==> src/rtl/game_flow_ctrl.sv <==
// Top-level game sequencer: screen mode, level, lives and BCD score
// bookkeeping, with frame-counted dwell on intro and end screens.
module game_flow_ctrl #(
    parameter int NUM_LEVELS   = 5,
    parameter int LIVES        = 3,
    parameter int INBET_FRAMES = 120,
    parameter int END_FRAMES   = 180
) (
    input  logic        clk,
    input  logic        rst_n,
    input  logic        on_sw,
    input  logic        vsync,
    input  logic        start_btn,
    input  logic        player_hit,
    input  logic        level_clear,
    input  logic        score_inc,
    input  logic [3:0]  score_pts,
    output logic [2:0]  mode,
    output logic [2:0]  level,
    output logic [11:0] score,
    output logic [1:0]  lives,
    output logic        game_run,
    output logic        level_load
);

    typedef enum logic [2:0] {
        TITLE = 3'b000,
        GAME  = 3'b001,
        INTRO = 3'b010,
        WIN   = 3'b011,
        OVER  = 3'b100
    } state_e;

    localparam logic [2:0] LVL_LAST   = 3'(NUM_LEVELS);
    localparam logic [1:0] LIVES_INIT = 2'(LIVES);
    localparam logic [7:0] INBET_LIM  = 8'(INBET_FRAMES);
    localparam logic [7:0] END_LIM    = 8'(END_FRAMES);

    state_e      state_q, state_d;
    logic [7:0]  frame_cnt_q, frame_cnt_d;
    logic [2:0]  level_q, level_d;
    logic [11:0] score_q, score_d;
    logic [1:0]  lives_q, lives_d;
    logic        game_run_q, game_run_d;
    logic        level_load_q, level_load_d;
    logic        vsync_q, vsync_d;
    logic        start_s1_q, start_s1_d;
    logic        start_s2_q, start_s2_d;
    logic        start_s3_q, start_s3_d;
    logic        start_evt_q, start_evt_d;
    logic        frame_tick;
    logic [7:0]  cnt_inc;

    // Three-digit BCD add that saturates at 999; points above 9 clamp to 9.
    function automatic logic [11:0] bcd_add(input logic [11:0] s,
                                            input logic [3:0]  p);
        logic [3:0] pp;
        logic [4:0] o, t, h;
        pp = (p > 4'd9) ? 4'd9 : p;
        o  = {1'b0, s[3:0]} + {1'b0, pp};
        t  = {1'b0, s[7:4]};
        h  = {1'b0, s[11:8]};
        if (o > 5'd9) begin
            o = o - 5'd10;
            t = t + 5'd1;
        end
        if (t > 5'd9) begin
            t = t - 5'd10;
            h = h + 5'd1;
        end
        if (h > 5'd9) return 12'h999;
        return {h[3:0], t[3:0], o[3:0]};
    endfunction

    always_comb begin
        vsync_d     = vsync;
        start_s1_d  = start_btn;
        start_s2_d  = start_s1_q;
        start_s3_d  = start_s2_q;
        start_evt_d = start_s2_q & ~start_s3_q;
    end

    assign frame_tick = vsync_q & ~vsync;
    assign cnt_inc    = frame_cnt_q + 8'd1;

    always_comb begin
        state_d      = state_q;
        frame_cnt_d  = frame_cnt_q;
        level_d      = level_q;
        score_d      = score_q;
        lives_d      = lives_q;
        level_load_d = 1'b0;

        if (!on_sw) begin
            state_d     = TITLE;
            frame_cnt_d = 8'd0;
        end else begin
            unique case (state_q)
                TITLE: begin
                    if (start_evt_q) begin
                        level_d      = 3'd1;
                        score_d      = 12'h000;
                        lives_d      = LIVES_INIT;
                        frame_cnt_d  = 8'd0;
                        level_load_d = 1'b1;
                        state_d      = INTRO;
                    end
                end
                INTRO: begin
                    if (frame_tick) begin
                        frame_cnt_d = cnt_inc;
                        if (cnt_inc == INBET_LIM) begin
                            frame_cnt_d = 8'd0;
                            state_d     = GAME;
                        end
                    end
                end
                GAME: begin
                    if (score_inc) score_d = bcd_add(score_q, score_pts);
                    // A fatal hit wins over a same-cycle level clear.
                    if (player_hit && lives_q == 2'd1) begin
                        lives_d = 2'd0;
                        state_d = OVER;
                    end else begin
                        if (player_hit) lives_d = lives_q - 2'd1;
                        if (level_clear) begin
                            if (level_q == LVL_LAST) begin
                                state_d = WIN;
                            end else begin
                                level_d      = level_q + 3'd1;
                                frame_cnt_d  = 8'd0;
                                level_load_d = 1'b1;
                                state_d      = INTRO;
                            end
                        end
                    end
                end
                WIN, OVER: begin
                    if (frame_tick) begin
                        frame_cnt_d = cnt_inc;
                        if (cnt_inc == END_LIM) begin
                            frame_cnt_d = 8'd0;
                            state_d     = TITLE;
                        end
                    end
                end
                default: begin
                    state_d     = TITLE;
                    frame_cnt_d = 8'd0;
                end
            endcase
        end

        game_run_d = (state_d == GAME);
    end

    always_ff @(posedge clk or negedge rst_n) begin
        if (!rst_n) begin
            state_q      <= TITLE;
            frame_cnt_q  <= 8'd0;
            level_q      <= 3'd1;
            score_q      <= 12'h000;
            lives_q      <= LIVES_INIT;
            game_run_q   <= 1'b0;
            level_load_q <= 1'b0;
            vsync_q      <= 1'b1;
            start_s1_q   <= 1'b0;
            start_s2_q   <= 1'b0;
            start_s3_q   <= 1'b0;
            start_evt_q  <= 1'b0;
        end else begin
            state_q      <= state_d;
            frame_cnt_q  <= frame_cnt_d;
            level_q      <= level_d;
            score_q      <= score_d;
            lives_q      <= lives_d;
            game_run_q   <= game_run_d;
            level_load_q <= level_load_d;
            vsync_q      <= vsync_d;
            start_s1_q   <= start_s1_d;
            start_s2_q   <= start_s2_d;
            start_s3_q   <= start_s3_d;
            start_evt_q  <= start_evt_d;
        end
    end

    assign mode       = state_q;
    assign level      = level_q;
    assign score      = score_q;
    assign lives      = lives_q;
    assign game_run   = game_run_q;
    assign level_load = level_load_q;

endmodule
==> config.mk <==
export PLATFORM = asap7
export DESIGN_NAME = game_flow_ctrl
export DESIGN_NICKNAME = d
export VERILOG_FILES = /design/src/rtl/game_flow_ctrl.sv
export SDC_FILE = /design/constraint.sdc
export NUM_CORES = 1
export LEC_CHECK = 0
export ABC_AREA = 0
export BUFFER_PORTS_ARGS = -buffer_cell BUFx2_ASAP7_75t_R
export CAP_MARGIN = 10
export CORE_MARGIN = 2.5
export CORE_UTILIZATION = 23
export CORNER = BC
export CTS_CLUSTER_SIZE = 25
export DETAILED_ROUTE_END_ITERATION = 8
export PLACE_DENSITY = 0.47
export REMOVE_ABC_BUFFERS = 1
export SYNTH_ARGS = -nofsm -noshare
export SYNTH_HDL_FRONTEND = slang
export SYNTH_SLANG_ARGS = --single-unit
==> constraint.sdc <==
# times in ps, capacitances in fF
create_clock -name clk -period 805 [get_ports clk]
set_input_delay 40.25 -clock clk [delete_from_list [all_inputs] [get_ports clk]]
set_output_delay 40.25 -clock clk [all_outputs]
set_load 1 [all_outputs]
=== Yosys cells after proc, flatten, opt, wreduce, memory -nomap -nowiden ===
Cells that the tools add are included.
W data, S select, Z words.

* Register bits after elaboration: 35
* Bits in read-only memories: 0
* Latch bits: 0
* Bits in writable memories: 0
* Memories kept: 0
* Input port bits: 12

* Divide/modulo/power cells: 0
* Shifts and indexed selects: 0
* Add/subtract/negate cells: 8
* Bitwise operators: 4
* Reduce and logical (&&, ||, !) cells: 8
* Equal/unequal tests: 21
* Multipliers: 0
* Muxes and demuxes: 55
* Magnitude comparators: 4

{| class="wikitable"
|+ Operator list
! kind !! number
|-
| $mux W8 || 9
|-
| $mux W12 || 4
|-
| $mux W5 || 8
|-
| $mux W3 || 12
|-
| $pmux W8 S4 || 1
|-
| $pmux W12 S2 || 1
|-
| $ne A3 B3 Y1 const B || 7
|-
| $gt A5 B4 Y1 const B || 3
|-
| $mux W4 || 3
|-
| $pmux W3 S4 || 1
|-
| $reduce_and A6 Y1 || 2
|-
| $add A4 B1 Y5 const B || 2
|-
| $mux W1 || 10
|-
| $ne A2 B2 Y1 const B || 5
|-
| $add A8 B1 Y8 const B || 1
|-
| $eq A8 B7 Y1 const B || 1
|-
| $eq A8 B8 Y1 const B || 1
|-
| $reduce_and A4 Y1 || 2
|-
| $sub A4 B4 Y4 const B || 2
|-
| $eq A3 B1 Y1 const B || 2
|-
| $eq A3 B2 Y1 const B || 2
|-
| $eq A3 B3 Y1 const B || 2
|-
| $mux W2 || 3
|-
| $pmux W3 S2 || 1
|-
| other kinds (13) || 15
|}

=== Longest topological paths before layout ===
Gate-level depths: netlist (run 1).

* Word-level depth: 21
* Gate-level depth with buffers: 15
* Mapped depth without buffers: 13

=== Worst setup path after synthesis (run 1) ===
OpenSTA, ideal clock, no wires.

* Path kind: in2reg
* Start: input port score_pts[3]
* End: register score_q[3] (netlist: score[3])
* Required time: 789.6 ps
* Cell stages on the path: 15
* Data arrival time: 341.5 ps
* Path slack: 448.1 ps
* Path through: OA21x2 NOR2x1 OR2x2 BUFx2 MAJx2 MAJx2 INVx1 FAx1 AO21x1 AO211x2 AO211x2 OA21x2 BUFx6f OA211x2 OAI22x1

* Longest elaborated chain between the ends: 21
* Elaborated cells between the ends (all ways): 23
* Classes of those cells: 2 x add/sub; 4 x order compare; 17 x mux

{| class="wikitable"
|+ RTL lines
! what !! line !! source
|-
| from (decl) || 17 || <nowiki>input logic [3:0] score_pts,</nowiki>
|-
| $gt A4 B4 Y1 || 59 || <nowiki>pp = (p > 4'd9) ? 4'd9 : p;</nowiki>
|-
| $mux W4 (*) || 59 ||
|-
| $add A4 B4 Y5 (*) || 60 || <nowiki>o = {1'b0, s[3:0]} + {1'b0, pp};</nowiki>
|-
| $gt A5 B4 Y1 || 63 || <nowiki>if (o > 5'd9) begin</nowiki>
|-
| $mux W5 || 63 ||
|-
| $mux W5 || 119 || <nowiki>if (score_inc) score_d = bcd_add(score_q, score_pts);</nowiki>
|-
| $mux W5 || 98 || <nowiki>unique case (state_q)</nowiki>
|-
| $mux W5 || 94 || <nowiki>if (!on_sw) begin</nowiki>
|-
| [5 not listed] || n/a ||
|-
| $gt A5 B4 Y1 || 71 || <nowiki>if (h > 5'd9) return 12'h999;</nowiki>
|-
| $mux W1 || 71 ||
|-
| $mux W1 || 119 ||
|-
| $mux W1 || 98 ||
|-
| $mux W1 || 94 ||
|-
| $mux W12 (*) || 72 || <nowiki>return {h[3:0], t[3:0], o[3:0]};</nowiki>
|-
| $mux W12 (*) || 119 ||
|-
| $pmux W12 S2 (*) || 98 ||
|-
| to (signal assigned) || 175 || <nowiki>score_q <= score_d;</nowiki>
|-
| to (decl) || 42 || <nowiki>logic [11:0] score_q, score_d;</nowiki>
|}

Every way passes the cells marked *; elsewhere a longest branch is shown, timed or not. The select of a mux whose other input is x is not followed.
A chain may end at the register's enable or synchronous reset.

=== Worst setup path after layout (run 1) ===
Ends and elaborated chain as after synthesis.

==> reports/summary.txt, run 1 <==
Crit. End Element -> register
Crit path largest cell delay -> 60 ps
post-synthesis cell count -> 238
Final GP Congestion -> 0.511
simple logic cell fraction of the synthesized area -> 18.4%
net switching power figure -> 39.4 uW
hpwl dp -> 536 um
min Tclk post-route -> 337 ps
Register Area -> 13.3 um^2
Post-CTS Setup Inserts -> 0
GR Util All Layers -> 2.99%
Syn-to-layout area delta -> 21.3%
Clk pwr share -> 40.8%
clock transition at the registers of the reported paths -> 17 ps
core area -> 137 um^2
Max Root-Sink Buffers -> 2
share of cells above drive strength 1 -> 29.8%
wire per inst -> 1.74 um
crit share post-route -> 41.9%
Worst EP arrival -> 364 ps
CTS tree -> done
commonest non-fill, non-tap cell in the layout -> INVx1
max-slew violations -> 0
Total Wirelength -> 689 um
PwrDens -> 3120 nW/um^2
MaxCap Viol Count -> 0
Routed M2 length -> 295 um
TritonCTS Buffers -> 5
worst endpoint required time -> 832 ps
most frequent cells in the layout -> INVx1, BUFx2, DFFASRHQNx1, TIEHIx1, AO21x1
Port Buffer Count -> 33
Die Ht -> 16.8 um
WS Path Type -> input pin to register
Pleak -> 19.3 nW
DRT iter0 DRCs -> 69
Starting Density -> 23.6%
Fmax -> 2970 MHz
Layout Skew -> 2.24 ps
Clk Latency, worst-skew pair -> 42 ps
largest net degree at the start of global routing -> 36
Post-CTS Resized -> 0
Netlist cell types -> 36
synthesized cell area -> 32.3 um^2
main combinational cell family by area after synthesis -> compound AO/OA/AOI/OAI gates
vias post-DR -> 2314
CP Cell Sequence -> BUFx2 > OA21x2 > NOR2x1 > OR2x2 > MAJx2 > MAJx2 > INVx1 > FAx1 > AO21x1 > AO211x2 > AO211x2 > OA21x2 > OA211x2 > OAI22x1
# H-tree levels -> 2
worst-path fanout max -> 9
Multi-input gate area -> 16.3 um^2
post-synthesis compound-gate area fraction -> 26.2%
vias in the first global route -> 2050
status -> complete, no violations
Top Ports -> 34
ANT nets after route -> 0
die area -> 284 um^2
xor/xnor share of the synthesized area -> 4.02%
DRC -> 0
worst hold path class -> input pin to register
antenna cells -> 0
Final Hold Viols -> 0
Num Clock Sinks -> 35
logic gate share of total power -> 21.0%
vias per cell -> 5.86
synthesized flop and latch total -> 35
site row count -> 43
warnings from Yosys -> 1
fin nets -> 322
Max-Slew Margin vs Limit -> 57.4%
1st-pass router iterations -> 2
Setup violations, final -> 0
setup TNS -> 0 ps
first-pass GRT wire length -> 1.08 mm
Fillers -> 654
VDD IR max -> 0.000764 V
M3 WL -> 303 um
Least-Margin Pin Slew -> 136 ps
RSZ-0062 raised after global routing -> false
Worst setup SP type -> input pin
sw frac -> 32.3%
Seq pwr share -> 38.2%
Internal Power -> 82.6 uW
grt ovf -> 0
Root Driver -> BUFx4
Mean Syn Cell Area -> 0.136 um^2
Die W -> 16.8 um
final core occ -> 28.6%
post-synthesis adder-cell area fraction -> 2.08%
WL M4 -> 74 um
Crit-path slowest cell -> FAx1
Seq/Total Area, Yosys -> 41.1%
[synth_stat cells]
master | number | area share, %
OR3x1 | 10 | 2.7
AOI22x1 | 2 | 0.90
OR5x1 | 1 | 0.36
OAI22x1 | 2 | 0.90
OAI21x1 | 7 | 2.5
AO22x1 | 3 | 1.2
NAND2x1 | 8 | 2.2
AND4x1 | 3 | 0.95
XNOR2x1 | 1 | 0.54
FAx1 | 2 | 1.3
AND3x2 | 1 | 0.32
OA31x2 | 2 | 1.4
AO32x1 | 5 | 1.8
XNOR2x2 | 4 | 2.0
MAJx2 | 2 | 0.81
OA21x2 | 13 | 4.1
AOI21x1 | 6 | 2.2
BUFx6f | 2 | 0.90
TIEHIx1 | 1 | 0.14
NOR2x1 | 6 | 1.6
AO21x1 | 24 | 6.5
AND2x2 | 9 | 2.4
OR2x2 | 7 | 1.9
OA211x2 | 5 | 1.8
XOR2x2 | 3 | 1.5
NOR3x1 | 1 | 0.50
OA22x2 | 1 | 0.45
INVx1 | 46 | 6.2
OR4x1 | 5 | 1.6
BUFx2 | 4 | 0.90
AND5x1 | 3 | 1.1
AND3x1 | 10 | 2.7
AOI211x1 | 1 | 0.54
AO221x1 | 1 | 0.45
DFFASRHQNx1 | 35 | 41
AO211x2 | 2 | 1.4
[flip-flops by register name (all words and copies together) (netlist names), 2 cells and up]
name and count:
score 12, frame_cnt_q 8, mode 3, lives 2, level 3
[cell type report]
type	instances	share of cell area (%)
clock buffer	7	2.09
tie	35	3.91
timing repair buffer	35	6.52
clock inverter	1	0.224
inverter	46	5.14
multi-input combinational	150	41.8
tap	86	6.41
sequential	35	33.9
[cells by family after synthesis]
kind of cell               after synthesis
AOI/OAI and AO/OA                       74
other                                    1
xor gates and xnor gates                 8
DFF                                     35
buffers and inverters                   52
and+or+nand+nor                         64
adders and majority gates                4
[stage by stage]
step | hold slack (ps) | total power [mW] | instance area [um^2] | cells | worst slack [ps]
6_report | 7.32 | 0.122 | 39.1 | 395 | 468
5_1_grt | 4.71 | 0.127 | 39.1 | 395 | 459
4_1_cts | 5.53 | 0.124 | 39.1 | 395 | 469
3_5_place_dp | 31.2 | 0.0735 | 38.1 | 385 | 425
3_3_place_gp | 31.2 | 0.0735 | 38.1 | 385 | 427
2_1_floorplan | 14.5 | 0.0663 | 33.2 | 266 | 463
[worst max-delay path, delay by kind of cell]
| family | cells | cell delay, ps |
|---|---|---|
| fa+ha+maj | 3 | 102 |
| simple gates | 2 | 35 |
| buf+inv | 2 | 25 |
| compound gates | 7 | 160 |
[power by group through the flow]
stage / Clock [mW] / Sequential, mW / Combinational (mW)
global placement: 0 / 0.0478 / 0.0257
floorplan: 0 / 0.0476 / 0.0188
global route: 0.0530 / 0.0468 / 0.0271
finish: 0.0498 / 0.0466 / 0.0256
detailed placement: 0 / 0.0478 / 0.0256
CTS: 0.0509 / 0.0466 / 0.0259
[per-layer routing]
metal | track usage (%) | share of wire (%) | up-vias
M7 | 0 | 0 | -
M6 | 0 | 0 | 0
M3 | 5.21 | 44 | 97
M4 | 1.91 | 11 | 22
M2 | 6.79 | 43 | 1280
M5 | 0.784 | 2.3 | 0
M1 | - | - | 915
[what timing repair did]
action                                  CTS  global route
endpoints found under the hold margin     2             0
endpoints found under the setup margin    0             0
hold buffers                              2             0
[path summary, 6_finish.rpt]
path	startpoint	end	slack, ps	cells after the start
max	score_pts[3]	score[3]$_DFFE_PN0P_	468	14
min	start_btn	start_s1_q$_DFF_PN0_	7	2
max reg2reg	score[0]$_DFFE_PN0P_	score[3]$_DFFE_PN0P_	470	11
min reg2reg	start_s1_q$_DFF_PN0_	start_s2_q$_DFF_PN0_	31	1
max in group asynchronous	rst_n	lives[0]$_DFFE_PN1P_	734	1
min in group asynchronous	rst_n	game_run$_DFF_PN0_	12	1
(Power assumes the default switching activity.)
==> run 2, diff against run 1 <==
PLACE_DENSITY = 0.48   (was 0.47)
clock period = 290 ps   (was 805 ps; I/O delays follow)
==> run 2 against run 1 <==
Against the previous run:
- total power grew to 3.2 times the previous value
- first-iteration DRC count is 55% higher
- sequential share of layout area is 2.3 points lower
- sequential power grew to 2.8 times the previous value
- largest cell class unchanged
- critical path type is now register to register
- flip-flop and latch count is the same
==> reports/summary.txt, run 2 (synthesis results as in run 1) <==
status -> complete, no violations
site row count -> 43 (unchanged)
RSZ-0062 raised after global routing -> true
Max Root-Sink Buffers -> 2 (unchanged)
min Tclk post-route -> 290 ps
Pleak -> 22.4 nW (+16%)
first-pass GRT wire length -> 1.12 mm (+4.1%)
Clk Latency, worst-skew pair -> 43 ps (about the same)
worst r2r path cells -> 11 (unchanged)
vias per cell -> 5.82 (-0.64%)
vias post-DR -> 2468 (+6.7%)
Max-Slew Margin vs Limit -> 60.5% (+3.1 points)
crit share post-route -> 99.9%
Layout Skew -> 2.51 ps (+0.270 ps)
Crit path largest cell delay -> 45 ps (-15 ps)
Root Driver -> BUFx4
grt ovf -> 0 (unchanged)
pre-CTS setup slack -> -6.80 ps (-432 ps)
Finished Layout Cells -> 424 (+7.3%)
fin nets -> 351 (+9.0%)
DRC -> 0 (unchanged)
Die W -> 16.8 um (unchanged)
GR Util All Layers -> 3.14% (+0.15 points)
PwrDens -> 9200 nW/um^2 (+200%)
worst-path fanout max -> 5 (-4)
DRT iter0 DRCs -> 107 (+55%)
WS Path Type -> register to register
# H-tree levels -> 2 (unchanged)
largest net degree at the start of global routing -> 36 (unchanged)
Port Buffer Count -> 33 (unchanged)
antenna cells -> 0 (unchanged)
CTS tree -> done
placed cells -> 404 (+4.9%)
Final Hold Viols -> 0 (unchanged)
wire per inst -> 1.71 um (-2.2%)
Worst setup SP type -> register
CP delay by family, top -> compound AO/OA/AOI/OAI gates
share of cells above drive strength 1 -> 36.1% (+6.3 points)
M3 WL -> 331 um (+9.2%)
Top Ports -> 34 (unchanged)
clock transition at the registers of the reported paths -> 18 ps (about the same)
max reg flops -> 12 (unchanged)
MaxCap Viol Count -> 0 (unchanged)
TritonCTS Buffers -> 5 (unchanged)
hpwl dp -> 560 um (+4.5%)
Worst R2R End -> score[3]$_DFFE_PN0P_
worst hold path class -> input pin to register
hold path depth -> 3 (+1)
Fmax -> 3450 MHz
CP Cell Sequence -> OR2x2 > MAJx2 > MAJx2 > INVx2 > FAx1 > AO21x1 > AO211x2 > AO211x2 > OA21x2 > OA211x2 > OAI22x1
most frequent cells in the layout -> INVx1, BUFx2, DFFASRHQNx1, TIEHIx1, AO21x1
worst endpoint required time -> 321 ps (-512 ps)
setup TNS -> 0 ps (unchanged)
worst setup path start -> score[0]$_DFFE_PN0P_
PnR worst setup slack -> 0.285 ps (-468 ps)
worst hold endpoint -> mode[1]$_DFF_PN0_
cell depth of the worst setup path -> 11 (-3)
post-route cell area -> 41.9 um^2 (+7.2%)
vias in the first global route -> 2243 (+9.4%)
core area -> 137 um^2 (unchanged)
VDD IR max -> 0.00213 V (+180%)
Syn-to-layout area delta -> 30.0%
die area -> 284 um^2 (unchanged)
Starting Density -> 23.6% (unchanged)
Worst EP arrival -> 320 ps (-44 ps)
WL M4 -> 74 um (unchanged)
r2r startpoint -> score[0]$_DFFE_PN0P_
ANT nets after route -> 0 (unchanged)
CP bufs+invs -> 1 (-1)
commonest non-fill, non-tap cell in the layout -> INVx1
Routed M2 length -> 293 um (-0.68%)
Die Ht -> 16.8 um (unchanged)
Total Wirelength -> 723 um (+4.9%)
Num Clock Sinks -> 35 (unchanged)
Crit. End Element -> register
internal reg-to-reg setup slack -> 0.3 ps (-469 ps)
hold_sp -> on_sw
dpl cell area -> 39.8 um^2 (+4.5%)
max-slew violations -> 0 (unchanged)
Least-Margin Pin Slew -> 126 ps (-9.93 ps)
1st-pass router iterations -> 3 (+1)
Setup violations, final -> 0 (unchanged)
Final GP Congestion -> 0.514 (+0.59%)
Crit-path slowest cell -> DFFASRHQNx1
[run 2: cell types whose count changed in the layout (fill, tap and decap cells not counted)]
cell / previous run / this run
BUFx3: 0 / 21
BUFx2: 36 / 42
BUFx12: 1 / 3
BUFx6f: 0 / 1
INVx1: 46 / 45
INVx2: 0 / 1
INVx4: 1 / 0
[run 2: worst min-delay path: stages]
cell and delay (ps):
BUFx2 10, BUFx2 17, OA21x2 14
[run 2: what timing repair did]
item,CTS,global route
endpoints found under the setup margin,2,11
endpoints found under the hold margin,37,0
pin swaps,4,13
setup buffers,1,2
hold buffers,9,0
resized for setup,0,1
[run 2: power breakdown]
| group | internal, mW | total (mW) | switching, mW |
|---|---|---|---|
| Clock | 0.111 | 0.178 | 0.0675 |
| Sequential | 0.124 | 0.129 | 0.00540 |
| Combinational | 0.0399 | 0.0785 | 0.0385 |
[run 2: metal layers]
metal	global-route usage, %	share of wire [%]	vias to the layer above
M1	-	-	973
M2	6.65	41	1376
M3	5.82	46	98
M4	1.90	10	21
M5	0.983	3.2	0
M6	0	0	0
M7	0	0	-
[run 2: cell type report]
| class | instances | area (um^2) |
|---|---|---|
| inverters | 46 | 2.03 |
| multi-input cells | 150 | 16.3 |
| fillers | 672 | 94.7 |
| clock buffers | 8 | 1.21 |
| tie cells | 35 | 1.53 |
| flip-flops and latches | 35 | 13.3 |
| well taps | 86 | 2.51 |
| repair buffers | 64 | 5.04 |
[run 2: worst max path at each step]
| stage | to | slack [ps] |
|---|---|---|
| floorplan | score[3]$_DFFE_PN0P_ | -26 |
| global placement | score[11]$_DFFE_PN0P_ | -4 |
| detailed placement | score[11]$_DFFE_PN0P_ | -7 |
| CTS | score[3]$_DFFE_PN0P_ | 0.7 |
| global route | score[3]$_DFFE_PN0P_ | -7 |
| finish | score[3]$_DFFE_PN0P_ | 0.3 |
[run 2: per-stage QoR]
step                hold WS (ps)  total power, mW  utilization, %
global route               0.459            0.399            30.7
finish                      1.21            0.386            30.7
global placement            15.7            0.208            29.1
CTS                        0.498            0.389            30.5
detailed placement          15.7            0.208            29.1
floorplan                  -11.3            0.184               -
==> run 3, diff against run 2 <==
CTS_BUF_LIST = BUFx8_ASAP7_75t_R   (was default)
==> run 3 against run 2 <==
Against the previous run:
- the flow now finishes with violations (setup timing)
- critical endpoint unchanged
- die area is the same
- final cell count shrank 0.71%
- routed wire length is 0.28% lower
- flip-flop and latch count is the same
- register-to-register slack about the same
- largest power group unchanged
- setup slack got worse by 0.92 ps
- combinational power down 1%
- clock power decreased by 15%
- core utilization shrank 0.28 points
- first-iteration DRC count decreased by 6.5%
- largest cell class unchanged
- clock skew decreased by 0.25 ps
- sequential share of layout area is 0.29 points higher
==> reports/summary.txt, run 3 (synthesis results as in run 1) <==
status -> finished, violations left
failing checks -> setup timing
wire per inst -> 1.71 um (+0.43%)
CP Cell Sequence -> OR2x2 > MAJx2 > MAJx2 > INVx2 > FAx1 > AO21x1 > AO211x2 > AO211x2 > OA21x2 > OA211x2 > OAI22x1
RSZ-0062 raised after global routing -> true
first-pass GRT wire length -> 1.12 mm (-0.27%)
Worst setup SP type -> register
Die W -> 16.8 um (unchanged)
ANT nets after route -> 0 (unchanged)
grt ovf -> 0 (unchanged)
post-route cell area -> 41.6 um^2 (-0.90%)
CP delay by family, top -> compound AO/OA/AOI/OAI gates
WL M4 -> 74 um (unchanged)
Worst R2R End -> score[3]$_DFFE_PN0P_
1st-pass router iterations -> 2 (-1)
largest net degree at the start of global routing -> 36 (unchanged)
PnR worst setup slack -> -0.637 ps (-0.922 ps)
CTS tree -> done
top layer in use -> M5
Worst EP arrival -> 314 ps (-6 ps)
internal reg-to-reg setup slack -> -0.6 ps (about the same)
MaxCap Viol Count -> 0 (unchanged)
commonest non-fill, non-tap cell in the layout -> INVx1
share of cells above drive strength 1 -> 35.5% (-0.57 points)
antenna cells -> 0 (unchanged)
Final GP Congestion -> 0.514 (unchanged)
Top Ports -> 34 (unchanged)
min Tclk post-route -> 291 ps (+0.922 ps)
Fmax -> 3440 MHz (-0.32%)
Num Clock Sinks -> 35 (unchanged)
vias per cell -> 5.89 (+1.1%)
DRT iter0 DRCs -> 100 (-6.5%)
Routed M2 length -> 293 um (unchanged)
dpl cell area -> 39.8 um^2 (unchanged)
vias in the first global route -> 2239 (-0.18%)
Crit. End Element -> register
crit share post-route -> 100% (+0.32 points)
Least-Margin Pin Slew -> 128 ps (+1.64 ps)
max-slew violations -> 0 (unchanged)
clock transition at the registers of the reported paths -> 12 ps (-6 ps)
Root Driver -> BUFx8
Crit path largest cell delay -> 44 ps (-2 ps)
fin nets -> 348 (-0.85%)
vias post-DR -> 2478 (+0.41%)
Port Buffer Count -> 33 (unchanged)
die area -> 284 um^2 (unchanged)
most frequent cells in the layout -> INVx1, BUFx2, DFFASRHQNx1, TIEHIx1, AO21x1
M3 WL -> 327 um (-1.2%)
Final Hold Viols -> 0 (unchanged)
TritonCTS Buffers -> 5 (unchanged)
Setup violations, final -> 1 (+1)
setup TNS -> -0.637 ps (-0.637 ps)
Clk Latency, worst-skew pair -> 37 ps (-6 ps)
WS Path Type -> register to register
core area -> 137 um^2 (unchanged)
Starting Density -> 23.6% (unchanged)
worst hold path class -> input pin to async pin
Crit-path slowest cell -> DFFASRHQNx1
DRC -> 0 (unchanged)
r2r startpoint -> score[0]$_DFFE_PN0P_
GR Util All Layers -> 3.12% (-0.014 points)
VDD IR max -> 0.00221 V (+3.7%)
hpwl dp -> 560 um (unchanged)
Syn-to-layout area delta -> 28.8%
Pleak -> 22.1 nW (-1.5%)
worst r2r path cells -> 11 (unchanged)
worst-path fanout max -> 5 (unchanged)
Die Ht -> 16.8 um (unchanged)
Total Wirelength -> 721 um (-0.28%)
max reg flops -> 12 (unchanged)
Max-Slew Margin vs Limit -> 60.0% (-0.51 points)
PwrDens -> 8630 nW/um^2 (-6.2%)
Max Root-Sink Buffers -> 2 (unchanged)
site row count -> 43 (unchanged)
worst endpoint required time -> 314 ps (-7 ps)
# H-tree levels -> 2 (unchanged)
Layout Skew -> 2.26 ps (-0.246 ps)
CP bufs+invs -> 1 (unchanged)
run 3: what timing repair did:
| item | CTS | global route |
|---|---|---|
| endpoints found under the hold margin | 4 | 0 |
| resized for setup | 0 | 1 |
| hold buffers | 6 | 0 |
| setup buffers | 1 | 2 |
| setup endpoints to repair | 1 | 11 |
| pin swaps | 3 | 12 |
run 3: through the flow:
| step | utilization (%) | hold WS [ps] | power [mW] | instances | setup slack [ps] |
|---|---|---|---|---|---|
| 6_report | 30.4 | 0.0659 | 0.359 | 421 | -0.637 |
| 5_1_grt | 30.4 | 3.02 | 0.373 | 421 | -7.10 |
| 4_1_cts | 30.3 | 1.96 | 0.362 | 419 | 0.271 |
| 3_5_place_dp | 29.1 | 15.7 | 0.208 | 404 | -6.80 |
| 3_3_place_gp | 29.1 | 15.7 | 0.208 | 404 | -4.14 |
| 2_1_floorplan | - | -11.3 | 0.184 | 266 | -26.4 |
run 3: power by group:
group	switching, mW	internal (mW)
Sequential	0.00541	0.125
Clock	0.0696	0.0813
Combinational	0.0384	0.0393
run 3: cell type report:
type / instances / area [um^2]
sequential: 35 / 13.3
fill: 667 / 95.1
inverter: 46 / 2.03
timing repair buffer: 61 / 4.83
clock inverter: 3 / 0.175
multi-input combinational: 150 / 16.3
tie: 35 / 1.53
clock buffer: 5 / 0.875
tap: 86 / 2.51
run 3: layer usage:
| layer | track usage [%] | vias to the layer above |
|---|---|---|
| M1 | - | 967 |
| M2 | 6.64 | 1373 |
| M3 | 5.76 | 115 |
| M4 | 1.90 | 23 |
| M5 | 0.997 | 0 |
| M6 | 0 | 0 |
| M7 | 0 | - |
run 3: worst max-delay path by stage:
stage,startpoint,to,cells past startpoint
6_report,score[0]$_DFFE_PN0P_,score[3]$_DFFE_PN0P_,11
5_1_grt,score[0]$_DFFE_PN0P_,score[3]$_DFFE_PN0P_,11
2_1_floorplan,score_pts[3],score[3]$_DFFE_PN0P_,13
4_1_cts,score[0]$_DFFE_PN0P_,score[10]$_DFFE_PN0P_,10
3_3_place_gp,score_pts[3],score[11]$_DFFE_PN0P_,14
3_5_place_dp,score_pts[3],score[11]$_DFFE_PN0P_,14
